[src/rtl/controlador_banco.sv]
// rtl/controlador_banco.sv - round-robin sequencer for the 2**SEL x LARGURA register bank
// Optional: define PROTEGE_R0_EN to make R0 a hard-wired zero register.
module controlador_banco #(
   parameter int LARGURA = 16,
   parameter int SEL     = 3
) (
   input  logic                  clock,
   input  logic                  reset,
   input  logic                  req0,
   input  logic                  req1,
   input  logic [1:0]            cmd0,
   input  logic [1:0]            cmd1,
   input  logic [SEL-1:0]        rx0,
   input  logic [SEL-1:0]        rx1,
   input  logic [SEL-1:0]        ry0,
   input  logic [SEL-1:0]        ry1,
   input  logic [LARGURA-1:0]    imm0,
   input  logic [LARGURA-1:0]    imm1,
   output logic                  ack0,
   output logic                  ack1,
   output logic [LARGURA-1:0]    resultado,
   output logic                  concede,
   output logic                  ocupado,
   output logic [SEL-1:0]        controle,
   input  logic [LARGURA-1:0]    dado_lido,
   output logic [LARGURA-1:0]    dado_escrita,
   output logic [(2**SEL)-1:0]   habilita_escrita
);
   localparam int NREG = 2**SEL;
   localparam logic [1:0] CARREGA = 2'b00;
   localparam logic [1:0] MOVE    = 2'b01;
   localparam logic [1:0] TROCA   = 2'b10;
   localparam logic [1:0] LE      = 2'b11;

   typedef enum logic [2:0] {OCIOSO, LER_Y, LER_X, ESCREVE_X, ESCREVE_Y, RESPONDE} estado_t;

   estado_t              estado;
   logic                 ultimo;
   logic [1:0]           cmd;
   logic [SEL-1:0]       rx;
   logic [SEL-1:0]       ry;
   logic [LARGURA-1:0]   temp_x;
   logic [LARGURA-1:0]   temp_y;

   logic                 pedido;
   logic                 escolha;
   logic [1:0]           cmd_sel;
   logic [SEL-1:0]       rx_sel;
   logic [SEL-1:0]       ry_sel;
   logic [LARGURA-1:0]   imm_sel;
   logic [LARGURA-1:0]   lido;

   // When both request, the one not served last wins.
   always_comb begin
      pedido  = req0 | req1;
      escolha = (req0 && req1) ? ~ultimo : req1;
      cmd_sel = escolha ? cmd1 : cmd0;
      rx_sel  = escolha ? rx1  : rx0;
      ry_sel  = escolha ? ry1  : ry0;
      imm_sel = escolha ? imm1 : imm0;
   end

`ifdef PROTEGE_R0_EN
   assign lido = (controle == '0) ? '0 : dado_lido;
`else
   assign lido = dado_lido;
`endif

   function automatic logic [NREG-1:0] um_quente(input logic [SEL-1:0] idx);
      logic [NREG-1:0] v;
      v      = '0;
      v[idx] = 1'b1;
`ifdef PROTEGE_R0_EN
      v[0]   = 1'b0;
`endif
      return v;
   endfunction

   // Outputs are registered: each transition loads the values the next state presents.
   always_ff @(posedge clock or posedge reset) begin
      if (reset) begin
         estado           <= OCIOSO;
         ultimo           <= 1'b1;
         cmd              <= CARREGA;
         rx               <= '0;
         ry               <= '0;
         temp_x           <= '0;
         temp_y           <= '0;
         ack0             <= 1'b0;
         ack1             <= 1'b0;
         resultado        <= '0;
         concede          <= 1'b0;
         ocupado          <= 1'b0;
         controle         <= '0;
         dado_escrita     <= '0;
         habilita_escrita <= '0;
      end else begin
         habilita_escrita <= '0;
         ack0             <= 1'b0;
         ack1             <= 1'b0;
         case (estado)
            OCIOSO: begin
               if (pedido) begin
                  cmd     <= cmd_sel;
                  rx      <= rx_sel;
                  ry      <= ry_sel;
                  concede <= escolha;
                  ultimo  <= escolha;
                  ocupado <= 1'b1;
                  case (cmd_sel)
                     CARREGA: begin
                        estado           <= ESCREVE_X;
                        controle         <= rx_sel;
                        dado_escrita     <= imm_sel;
                        habilita_escrita <= um_quente(rx_sel);
                     end
                     MOVE, TROCA: begin
                        estado   <= LER_Y;
                        controle <= ry_sel;
                     end
                     default: begin
                        estado   <= LER_X;
                        controle <= rx_sel;
                     end
                  endcase
               end
            end
            LER_Y: begin
               temp_y   <= lido;
               controle <= rx;
               if (cmd == TROCA) begin
                  estado <= LER_X;
               end else begin
                  estado           <= ESCREVE_X;
                  dado_escrita     <= lido;
                  habilita_escrita <= um_quente(rx);
               end
            end
            LER_X: begin
               temp_x <= lido;
               if (cmd == LE) begin
                  resultado <= lido;
                  estado    <= RESPONDE;
                  controle  <= '0;
                  ack0      <= ~concede;
                  ack1      <= concede;
               end else begin
                  estado           <= ESCREVE_X;
                  controle         <= rx;
                  dado_escrita     <= temp_y;
                  habilita_escrita <= um_quente(rx);
               end
            end
            ESCREVE_X: begin
               if (cmd == TROCA) begin
                  estado           <= ESCREVE_Y;
                  controle         <= ry;
                  dado_escrita     <= temp_x;
                  habilita_escrita <= um_quente(ry);
               end else begin
                  estado   <= RESPONDE;
                  controle <= '0;
                  ack0     <= ~concede;
                  ack1     <= concede;
               end
            end
            ESCREVE_Y: begin
               estado   <= RESPONDE;
               controle <= '0;
               ack0     <= ~concede;
               ack1     <= concede;
            end
            RESPONDE: begin
               estado  <= OCIOSO;
               ocupado <= 1'b0;
            end
            default: begin
               estado   <= OCIOSO;
               ocupado  <= 1'b0;
               controle <= '0;
            end
         endcase
      end
   end
endmodule

[config.mk]
export PLATFORM = asap7
export DESIGN_NAME = controlador_banco
export DESIGN_NICKNAME = d
export VERILOG_FILES = /design/src/rtl/controlador_banco.sv
export SDC_FILE = /design/constraint.sdc
export NUM_CORES = 1
export LEC_CHECK = 0
export BUFFER_PORTS_ARGS = -buffer_cell BUFx2_ASAP7_75t_R
export CAP_MARGIN = 30
export CORE_MARGIN = 1
export CORE_UTILIZATION = 61
export CORNER = BC
export DETAILED_ROUTE_END_ITERATION = 12
export GPL_TIMING_DRIVEN = 0
export PLACE_DENSITY = 0.87
export SLEW_MARGIN = 5
export SYNTH_ARGS = -nofsm -noshare
export SYNTH_HDL_FRONTEND = slang
export SYNTH_SLANG_ARGS = --single-unit
[constraint.sdc]
# times in ps, capacitances in fF
create_clock -name clock -period 580 [get_ports clock]
set_input_delay 58 -clock clock [delete_from_list [all_inputs] [get_ports clock]]
set_output_delay 58 -clock clock [all_outputs]
set_load 0.5 [all_outputs]
# After elaboration in Yosys (flattened, before gate mapping)
# Cells that the tools add are included.
[classes]
bitwise = 5
n_reduce_logical = 14
n_mux = 42
order_cmp = 6
eq_ne = 14
[ops]
columns = ["op", "n"]
rows = [
  ["$mux 16", 6],
  ["$pmux 16 s4", 1],
  ["$mux 8", 5],
  ["$pmux 8 s4", 1],
  ["$pmux 3 s5", 2],
  ["$mux 3", 8],
  ["$lt 3x4->1 const B", 3],
  ["$mux 1", 11],
  ["$demux 1 s3", 3],
  ["$ge 3x1->1 const B", 3],
  ["$ne 2x2->1 const B", 4],
  ["$reduce_and 2->1", 4],
  ["$eq 2x2->1 const B", 3],
  ["$eq 3x2->1 const B", 2],
  ["$eq 3x3->1 const B", 2],
  ["$pmux 1 s3", 2],
  ["$reduce_and 6->1", 1],
  ["$logic_and 1x1->1", 4],
  ["$not 1->1", 4],
  ["$pmux 2 s2", 1],
  ["$reduce_bool 4->1", 1],
  ["$reduce_or 4->1", 1],
  ["$eq 3x1->1 const B", 1],
  ["$logic_not 3->1", 1],
  ["other kinds (7)", 7],
]
[totals]
regBits = 91
word_cells = 96

# Depth between registers and ports, before layout
# Gate-level depths: netlist of run 1.
[logic_depth]
word_depth = 10
ltp_mapped = 9
depth_no_buf = 5

# Worst setup path after synthesis of run 1
# No wires, ideal clock.
[synth_timing]
path_kind = "register to register"
start = "reg estado[1]"
end = "reg dado_escrita[0]"
path_stages_with_launch = 9
setup_ps = 14.7
arrival_time_ps = 197.5
slack_ps = 367.8
path_cell_list = "DFFASRHQNx1 > BUFx6f > INVx3 > OA211x2 > OR4x1 > BUFx6f > NOR2x2 > BUFx12f > AO31x2"
[synth_between]
elab_chain_cells = 3
elab_cells_between_ends = 12
classes_between = "eq/ne (8); mux (1); reduce/logical (3)"
[synth_lines]
columns = ["item", "line_no", "source"]
rows = [
  ["start: declaration", "37", "estado_t estado;"],
  ["start signal: assignment", "82", "estado <= OCIOSO;"],
  ["start signal: assignment", "112", "estado <= ESCREVE_X;"],
  ["start signal: assignment", "118", "estado <= LER_Y;"],
  ["$eq 3x2->1, or another cell as far along", "101", "case (estado)"],
  ["$reduce_bool 4->1 (no source line), or another cell as far along", "--", ""],
  ["$reduce_and 6->1 (no source line)", "--", ""],
  ["end signal: assignment", "114", "dado_escrita <= imm_sel;"],
  ["end signal: assignment", "135", "dado_escrita <= lido;"],
  ["end signal: assignment", "150", "dado_escrita <= temp_y;"],
  ["end: declaration", "26", "output logic [LARGURA-1:0] dado_escrita,"],
]
# Several ways; a longest one is shown, not always the timed one.
# A chain may end at the register's enable or synchronous reset.

# Worst setup path in the final report of run 1
[layout_timing]
start = "reg estado[1]"
end = "reg dado_escrita[4]"
# The elaborated chain is that of the path after synthesis.

==> reports/qor.csv, run 1 <==
stage;metric;value;unit
sta;rsz0062_at_grt;no;
sta;report.final.hold_viol_count;0;
placement;pre_cts_ws;332;ps
detailed_routing;drt_wl_total;1740;um
clock_tree;clock_path_buffers;2;
sta;timing.max_slew.rel_slack;71.8;%
global_routing;grt_pass1_vias;5780;
job;cap_violations;0;
die;die-area;180;um^2
detailed_routing;drtPass1Iterations;4;
placement;placement.cell_area;95.1;um^2
sta;pins_over_slew_limit;0;
clock_tree;cts.reportedPaths.clkPinSlew;20;ps
worst_setup_path;maximum_fanout_along_the_worst_path;10;
placement;gp_congestion;0.605;
sta;tightestPinTransition;90.2;ps
detailed_routing;drt_iter0_markers;147;
logic_synthesis;syn_avg_cell_area;0.141;um^2
global_routing;gr-usage-all-layers;12.2;%
final_layout;layout.nets;851;
logic_synthesis;sequential_element_share_of_the_synthesized_area;43.3;%
final_layout;post_route_cell_area;97.1;um^2
worst_setup_path;critical_path.slowest_cell;DFFASRHQNx1;
worst_setup_path;cp.arrival;270;ps
detailed_routing;drcViolationCount;0;
clock_tree;clock_tree.htree_level_count;3;
die;die_h;13.4;um
die;io-pin-count;115;
sta;fin_ws;345;ps
power;pwr_cell_area;16200;nW/um^2
worst_setup_path;critPathMaxStageDelay;47;ps
sta;setup_tns;0;ps
detailed_routing;wl_m4;243;um
final_layout;flow.area_growth_from_synthesis;21.9;%
min_path;worst_hold_path_type;primary input to async pin;
clock_tree;cts_repair_resize_count;0;
sta;timing.fmax;4.25;GHz
detailed_routing;drt-vias-per-instance;7.01;
power;leakage;0.0490;uW
die;die-width;13.4;um
worst_setup_path;endpoint;dado_escrita[4];
clock_tree;ctsRootBufferMaster;BUFx4;
worst_setup_path;setup.worst_path.start;estado[1];
final_layout;layout_common_cells;146 x BUFx2, 94 x NAND2x1, 91 x DFFASRHQNx1, 91 x TIEHIx1, 78 x OA21x2;
detailed_routing;wl_m3;841;um
worst_setup_path;required_time_of_the_critical_path;615;ps
detailed_routing;route.vias.total;6109;
worst_setup_path;rr_endpoint;dado_escrita[4];
sta;clock_skew;3.23;ps
sta;timing.final.setup_violations;0;
clock_tree;post-cts-setup-buffers;0;
worst_setup_path;critPathCaptureType;flip-flop;
clock_tree;cts.sinks;91;
status;run_status;finished, final reports clean;
worst_setup_path;crit_path_cell_trace;BUFx6f -> INVx3 -> OA211x2 -> OR4x1 -> BUFx6f -> NOR2x2 -> BUFx12f -> AO31x2;
clock_tree;cts_inserted_buffers;9;
global_routing;grt_max_degree;43;
worst_setup_path;reg2reg_depth;8;
detailed_routing;wl_m2;574;um
sta;layout_min_cycle_time;235;ps
worst_setup_path;timing.reg2reg.setup_slack;345;ps
detailed_routing;detail_route.wl_per_cell;2.00;um
clock_tree;cts_hold_buf;0;
die;start_util;61.7;%
logic_synthesis;syn_inst;566;
logic_synthesis;ys_warn_count;1;
logic_synthesis;synth-seq-cells;91;
global_routing;first_pass_grt_wire_length;2810;um
final_layout;fillerInstances;673;
final_layout;num_antenna_cells;0;
die;rows;42;
placement;detailed_place_hpwl;1390;um
die;coreArea;129;um^2
sta;period_utilization;40.5;%
clock_tree;insertion_delay;49;ps
sta;timing.hold.ws;15.1;ps
clock_tree;clock_tree_from_tritoncts;built;
worst_setup_path;crit_top_cell;BUFx6f;
logic_synthesis;cell_area_after_technology_mapping;79.7;um^2
logic_synthesis;netlist-cell-type-count;36;
logic_synthesis;synth_flop_cell;DFFASRHQNx1;
placement;placement.io_buffers;114;
global_routing;grt-ovfl-total;0;
detailed_routing;postRouteAntennaNets;0;
worst_setup_path;nature_of_the_critical_path_startpoint;flip-flop;
final_layout;most_common_library_cell_in_the_layout_ignoring_fill_and_taps;BUFx2;
final_layout;post_route_cells_drive_above_1_share;43.1;%
worst_setup_path;crit-reg2reg-launch;estado[1];
logic_synthesis;synthArstFlopShare;100;%
power;max-vdd-ir-drop;4.43;mV
worst_setup_path;path_class;flip-flop to flip-flop;
[kinds of logic (layout without fill, tap and decap cells)]
| family | count (synthesis) | in the layout | synth area share, % |
|---|---|---|---|
| XOR/XNOR | 3 | 3 | 0.604 |
| AND/OR/NAND/NOR | 165 | 165 | 18.3 |
| AO/OA/AOI/OAI | 203 | 203 | 29.9 |
| buffers and inverters | 103 | 235 | 7.85 |
| flip-flops | 91 | 91 | 43.3 |
| other | 1 | 91 | 0.0549 |
[power by group]
group          switching (uW)  internal [uW]  total [uW]
clock network            78.7           87.3         166
logic                     429            476         905
registers                88.7            414         503
[final cells by class]
type	instances	area [um^2]	area share [%]
Multi-Input combinational cell	371	38.9	40.1
Sequential cell	91	34.5	35.5
Timing Repair Buffer	116	8.95	9.22
Tie cell	91	3.98	4.10
Buffer	40	3.46	3.56
Inverter	63	2.81	2.90
Tap cell	84	2.45	2.52
Clock buffer	14	1.92	1.98
Clock inverter	2	0.146	0.150
[sequential cells by signal, indices dropped and copies added (netlist names), 3 cells and up]
register          flops
temp_y               16
controle              3
temp_x               16
ry                    3
rx                    3
resultado            16
habilita_escrita      8
dado_escrita         16
estado                3
[Yosys cell counts, drive strengths merged, types with 2 or more instances]
cell type	instances	share of area, %
AO31	14	4.1
AO221	17	3.1
AOI22	2	0.37
AOI21	6	0.88
INV	63	3.5
AO21	51	5.6
OA31	3	0.82
NAND2	94	10
OA211	18	2.6
OR2	19	2.1
XOR2	3	0.60
OA21	78	10
NOR2	11	1.3
AO32	4	0.59
DFFASRHQN	91	43
OR3	5	0.55
AND3	11	1.2
AO33	6	1.1
AND2	22	2.5
BUF	40	4.3
[worst min path at each step]
stage / slack [ps] / from / end
floorplan: 39 / concede / ack1
global placement: 39 / concede / ack1
detailed placement: 40 / concede / ack1
CTS: 15 / reset / habilita_escrita[2]
global route: 14 / reset / habilita_escrita[6]
finish: 15 / reset / habilita_escrita[2]
[layer usage]
metal / part of all wire [%] / vias up / track usage, %
M1: - / 2266 / -
M2: 33 / 3256 / 28.2
M5: 4.7 / 0 / 4.18
M4: 14 / 83 / 3.17
M6: 0 / 0 / 0
M3: 48 / 504 / 24.3
M7: 0 / - / 0
[stage by stage]
stage | total power (uW) | std cells | utilization, %
2_1_floorplan | 1250 | 656 | -
3_3_place_gp | 1390 | 854 | 73.1
3_5_place_dp | 1410 | 856 | 73.6
4_1_cts | 1570 | 872 | 75.2
5_1_grt | 1630 | 872 | 75.2
6_report | 1570 | 872 | 75.2
[critical path, delay by kind of cell, from the launching register on]
family | cells | cell delay, ps
buffers and inverters | 4 | 70
and+or+nand+nor | 2 | 50
DFF | 1 | 47
AOI/OAI and AO/OA | 2 | 46
(Power assumes the default switching activity.)
==> run 2: changes to the inputs <==
- CORE_UTILIZATION: 61 -> 57
- PLACE_DENSITY: 0.87 -> 0.82
- clock period: 580 -> 230 ps (I/O delays scaled with it)
==> reports/qor.csv, run 2 (synthesis gave the netlist of run 1 again) <==
stage;metric;value;unit
worst_setup_path;critical_path_cell_count;9;
final_layout;post_layout_util;72.8;%
worst_setup_path;critical_path.slowest_cell;DFFASRHQNx1;
power;design_internal_power;2400;uW
placement;placement.io_buffers;114;
sta;report.final.hold_viol_count;0;
min_path;worstHoldStart;dado_lido[6];
sta;layout_min_cycle_time;223;ps
global_routing;first_pass_grt_wire_length;2860;um
clock_tree;insertion_delay;50;ps
power;share_comb_of_total_power;59.4;%
worst_setup_path;critPathCaptureType;flip-flop;
global_routing;grt-ovfl-total;0;
worst_setup_path;rr_endpoint;resultado[9];
worst_setup_path;cp.arrival;261;ps
worst_setup_path;path_class;flip-flop to flip-flop;
worst_setup_path;maximum_fanout_along_the_worst_path;10;
clock_tree;clock_tree_from_tritoncts;built;
final_layout;most_common_library_cell_in_the_layout_ignoring_fill_and_taps;BUFx2;
worst_setup_path;critPathMaxStageDelay;46;ps
power;sw_frac_of_total;39.0;%
power;max-vdd-ir-drop;11.3;mV
sta;timing.final.setup_violations;0;
global_routing;grt_pass1_vias;5764;
clock_tree;cts_inserted_buffers;9;
final_layout;post_route_cells_drive_above_1_share;45.8;%
power;p_switching;1530;uW
sta;rsz0062_at_grt;no;
worst_setup_path;required_time_of_the_critical_path;268;ps
final_layout;layout_common_cells;178 x BUFx2, 94 x NAND2x1, 91 x DFFASRHQNx1, 91 x TIEHIx1, 78 x OA21x2;
detailed_routing;drtPass1Iterations;4;
worst_setup_path;crit_path_cell_trace;BUFx3 -> INVx2 -> OR3x1 -> BUFx2 -> OR2x2 -> BUFx3 -> BUFx3 -> NAND2x1 -> OA21x2;
detailed_routing;drcViolationCount;0;
sta;tightestPinTransition;74.3;ps
global_routing;grt_max_degree;42;
die;start_util;58.3;%
placement;gp_congestion;0.603;
detailed_routing;route.vias.total;6229;
placement;placedCellCount;858;
die;die-width;13.8;um
clock_tree;cts.sinks;91;
power;pwr_cell_area;39500;nW/um^2
power;clockPowerShare;8.4;%
final_layout;flow.area_growth_from_synthesis;24.9;%
die;die_h;13.8;um
final_layout;layout.nets;888;
worst_setup_path;nature_of_the_critical_path_startpoint;flip-flop;
worst_setup_path;reg2reg_depth;9;
clock_tree;clock_tree.htree_level_count;3;
placement;detailed_place_hpwl;1400;um
sta;timing.hold.ws;1.20;ps
final_layout;post_route_cell_area;99.5;um^2
power;leakage;0.0503;uW
worst_setup_path;setup.worst_path.start;estado[2];
worst_setup_path;crit_top_cell;BUFx3;
status;run_status;finished, final reports clean;
sta;timing.fmax;4.48;GHz
detailed_routing;drt-vias-per-instance;6.84;
die;coreArea;137;um^2
sta;timing.max_slew.rel_slack;76.8;%
worst_setup_path;timing.reg2reg.setup_slack;7;ps
job;cap_violations;0;
clock_tree;clock_path_buffers;2;
worst_setup_path;endpoint;resultado[9];
detailed_routing;drt_wl_total;1800;um
detailed_routing;detail_route.wl_per_cell;1.98;um
detailed_routing;drt_iter0_markers;97;
final_layout;num_antenna_cells;0;
sta;period_utilization;97.1;%
clock_tree;ctsRootBufferMaster;BUFx4;
worst_setup_path;crit-reg2reg-launch;estado[2];
clock_tree;cts.reportedPaths.clkPinSlew;23;ps
die;io-pin-count;115;
detailed_routing;postRouteAntennaNets;0;
final_layout;layout.cells.non_filler;911;
min_path;worst_hold_path_type;primary input to flip-flop;
die;die-area;191;um^2
power;pwr-share-seq;32.2;%
sta;pins_over_slew_limit;0;
sta;clock_skew;3.98;ps
die;rows;43;
placement;placement.cell_area;95.1;um^2
worst_setup_path;critPathTopFamily;buffers and inverters;
worst_setup_path;cp_num_buf_inv;5;
global_routing;gr-usage-all-layers;11.6;%
[run 2: cell types whose count changed in the layout (fill, tap and decap cells not counted)]
cell and change:
INVx1 -1, BUFx4f +1, INVx3 +2, BUFx12 -4, BUFx2 +32, BUFx3 +2, INVx4 +1, INVx2 +1
BUFx6f +2, INVx5 +1
[run 2: repair_timing]
item / 4_1_cts / 5_1_grt
pin swaps: 1 / 1
endpoints found under the setup margin: 10 / 16
gates resized for setup: 0 / 3
hold buffers: 25 / 8
setup buffers: 2 / 2
hold endpoints to repair: 64 / 18
[run 2: layout make-up]
class	count	area (um^2)
buffer	40	3.50
clock buffer	10	0.991
clock inverter	6	0.481
fill	692	37.1
inverter	63	2.83
multi-input combinational	371	38.9
sequential	91	34.5
tap	86	2.51
tie	91	3.98
timing repair buffer	153	11.8
[run 2: how the worst min path moves through the flow]
stage | endpoint | slack, ps | cells past startpoint
final | resultado[6] | 1 | 3
after global routing | temp_x[13] | 0.1 | 3
after CTS | temp_x[11] | 0.1 | 3
after detailed placement | dado_escrita[2] | 37 | 2
after global placement | ack1 | 39 | 1
after floorplan | resultado[4] | 28 | 1
[run 2: power by group through the flow]
stage                     combinational [uW]  sequential [uW]  clock, uW
after floorplan                         1880             1260          0
after global placement                  2230             1280          0
after detailed placement                2270             1290          0
after CTS                               2300             1270        329
after global routing                    2430             1280        348
final                                   2330             1270        329
[run 2: tightest hold or removal path, cell delays in order]
cell,delay [ps]
BUFx2,10
BUFx2,15
OA21x2,17
[run 2: stage by stage]
| stage | worst slack, ps | setup TNS [ps] | power [uW] |
|---|---|---|---|
| floorplan | 17.8 | 0 | 3140 |
| global placement | 3.42 | 0 | 3510 |
| detailed placement | -0.283 | -0.541 | 3550 |
| CTS | 1.84 | 0 | 3890 |
| global route | 1.76 | 0 | 4060 |
| finish | 6.56 | 0 | 3930 |
[run 2: per-layer routing]
layer	share of wire [%]	wire [um]	GRT usage (%)	vias to the layer above
M1	-	-	-	2340
M2	33	592	26.3	3317
M3	48	859	22.8	485
M4	15	263	3.75	87
M5	4.9	89	4.37	0
M6	0	0	0	0
M7	0	0	0	-
==> run 3: changes to the inputs <==
- BUFFER_PORTS_ARGS: -buffer_cell BUFx2_ASAP7_75t_R -> -buffer_cell BUFx4_ASAP7_75t_R
==> reports/qor.csv, run 3 (synthesis gave the netlist of run 1 again) <==
stage;metric;value;unit
worst_setup_path;nature_of_the_critical_path_startpoint;flip-flop;
worst_setup_path;required_time_of_the_critical_path;266;ps
final_layout;num_antenna_cells;0;
detailed_routing;drt-vias-per-instance;7.00;
final_layout;most_common_library_cell_in_the_layout_ignoring_fill_and_taps;BUFx4;
worst_setup_path;maximum_fanout_along_the_worst_path;10;
global_routing;grt-ovfl-total;0;
clock_tree;insertion_delay;50;ps
worst_setup_path;path_class;flip-flop to flip-flop;
sta;rsz0062_at_grt;no;
worst_setup_path;critPathMaxStageDelay;48;ps
detailed_routing;drtPass1Iterations;4;
worst_setup_path;critPathCaptureType;flip-flop;
sta;layout_min_cycle_time;225;ps
worst_setup_path;timing.reg2reg.setup_slack;5;ps
global_routing;gr-usage-all-layers;11.7;%
worst_setup_path;reg2reg_depth;8;
final_layout;fillerInstances;687;
worst_setup_path;cp.arrival;261;ps
global_routing;grt_pass1_vias;5708;
worst_setup_path;critical_path_cell_count;8;
sta;pins_over_slew_limit;0;
detailed_routing;drcViolationCount;0;
placement;gp_congestion;0.591;
final_layout;flow.area_growth_from_synthesis;27.8;%
clock_tree;ctsRootBufferMaster;BUFx4;
clock_tree;cts.sinks;91;
final_layout;post_route_cells_drive_above_1_share;44.7;%
clock_tree;clock_tree_from_tritoncts;built;
placement;detailed_place_hpwl;1420;um
worst_setup_path;cp_num_buf_inv;4;
sta;timing.final.setup_violations;0;
worst_setup_path;critical_path.slowest_cell;DFFASRHQNx1;
die;start_util;58.3;%
sta;setup_tns;0;ps
power;leakage;0.0536;uW
worst_setup_path;crit_top_cell;BUFx6f;
clock_tree;cts.reportedPaths.clkPinSlew;22;ps
sta;report.final.hold_viol_count;0;
die;coreArea;137;um^2
power;pwr_cell_area;39900;nW/um^2
sta;period_utilization;97.8;%
sta;tightestPinTransition;94.4;ps
die;die_h;13.8;um
clock_tree;clock_path_buffers;2;
worst_setup_path;crit-reg2reg-launch;estado[1];
global_routing;first_pass_grt_wire_length;2870;um
clock_tree;clock_tree.htree_level_count;3;
sta;timing.fmax;4.45;GHz
min_path;worst_hold_path_type;primary input to async pin;
detailed_routing;detail_route.wl_per_cell;2.04;um
die;die-area;191;um^2
detailed_routing;postRouteAntennaNets;0;
detailed_routing;drt_wl_total;1820;um
detailed_routing;drt_iter0_markers;150;
sta;timing.max_slew.rel_slack;70.5;%
global_routing;grt_max_degree;41;
sta;clock_skew;3.57;ps
worst_setup_path;crit_path_cell_trace;BUFx6f -> INVx3 -> OA211x2 -> OR4x1 -> BUFx6f -> BUFx2 -> OA21x2 -> AOI21x1;
status;run_status;finished, final reports clean;
job;cap_violations;0;
final_layout;layout_common_cells;123 x BUFx4, 94 x NAND2x1, 91 x DFFASRHQNx1, 91 x TIEHIx1, 78 x OA21x2;
final_layout;layout.nets;871;
worst_setup_path;critPathTopFamily;buffers and inverters;
worst_setup_path;rr_endpoint;dado_escrita[5];
die;die-width;13.8;um
clock_tree;cts_inserted_buffers;9;
die;rows;43;
detailed_routing;route.vias.total;6255;
die;io-pin-count;115;
power;max-vdd-ir-drop;11.3;mV
sta;fin_ws;5.08;ps
placement;placement.io_buffers;114;
placement;pre_cts_ws;0.0947;ps
[run 3: worst reg2reg max path, stage by stage (launching register included)]
cell and delay (ps):
DFFASRHQNx1 48, BUFx6f 19, INVx3 11, OA211x2 30, OR4x1 30, BUFx6f 17
BUFx2 26, OA21x2 21, AOI21x1 9
[run 3: how the worst max path moves through the flow]
stage	from	to
floorplan	estado[1]	dado_escrita[0]
global placement	estado[2]	dado_escrita[3]
detailed placement	estado[2]	dado_escrita[3]
CTS	estado[0]	resultado[14]
global route	estado[2]	temp_y[13]
finish	estado[1]	dado_escrita[5]
[run 3: cell type report]
| cell class | count | area [um^2] | share of cell area [%] |
|---|---|---|---|
| Clock buffer | 11 | 1.33 | 1.30 |
| Inverter | 63 | 2.83 | 2.78 |
| Sequential cell | 91 | 34.5 | 33.9 |
| Clock inverter | 5 | 0.423 | 0.415 |
| Buffer | 40 | 3.48 | 3.42 |
| Multi-Input combinational cell | 371 | 38.9 | 38.2 |
| Tap cell | 86 | 2.51 | 2.46 |
| Tie cell | 91 | 3.98 | 3.91 |
| Timing Repair Buffer | 136 | 13.9 | 13.6 |
[run 3: through the flow]
stage	std cells	power (uW)	hold WS (ps)	instance area, um^2	utilization, %
after global placement	856	3630	39.2	97.8	71.6
after floorplan	656	3140	27.9	83.7	-
after global routing	894	4200	0.639	102	74.5
final	894	4070	4.03	102	74.5
after CTS	893	4050	2.58	102	74.4
after detailed placement	858	3670	40.0	98.5	72.0
[run 3: power breakdown]
part | switching, uW | internal (uW)
sequential | 227 | 1040
combinational | 1090 | 1340
clock | 214 | 156
total | 1530 | 2540
[run 3: metal layers]
layer  wire, um  share of wire [%]  up-vias  global-route usage [%]
M1            -                  -     2306                       -
M6            0                  0        0                       0
M5           95                5.2        0                    5.03
M3          875                 48      504                    22.9
M4          236                 13       88                    3.03
M7            0                  0        -                       0
M2          617                 34     3357                    26.9
[run 3: what timing repair did]
| item | in CTS | in global routing |
|---|---|---|
| gates cloned | 0 | 0 |
| setup buffers | 2 | 1 |
| endpoints found under the hold margin | 72 | 0 |
| endpoints found under the setup margin | 10 | 22 |
| resized for setup | 0 | 2 |
| pin swaps | 1 | 1 |
| hold buffers | 17 | 0 |
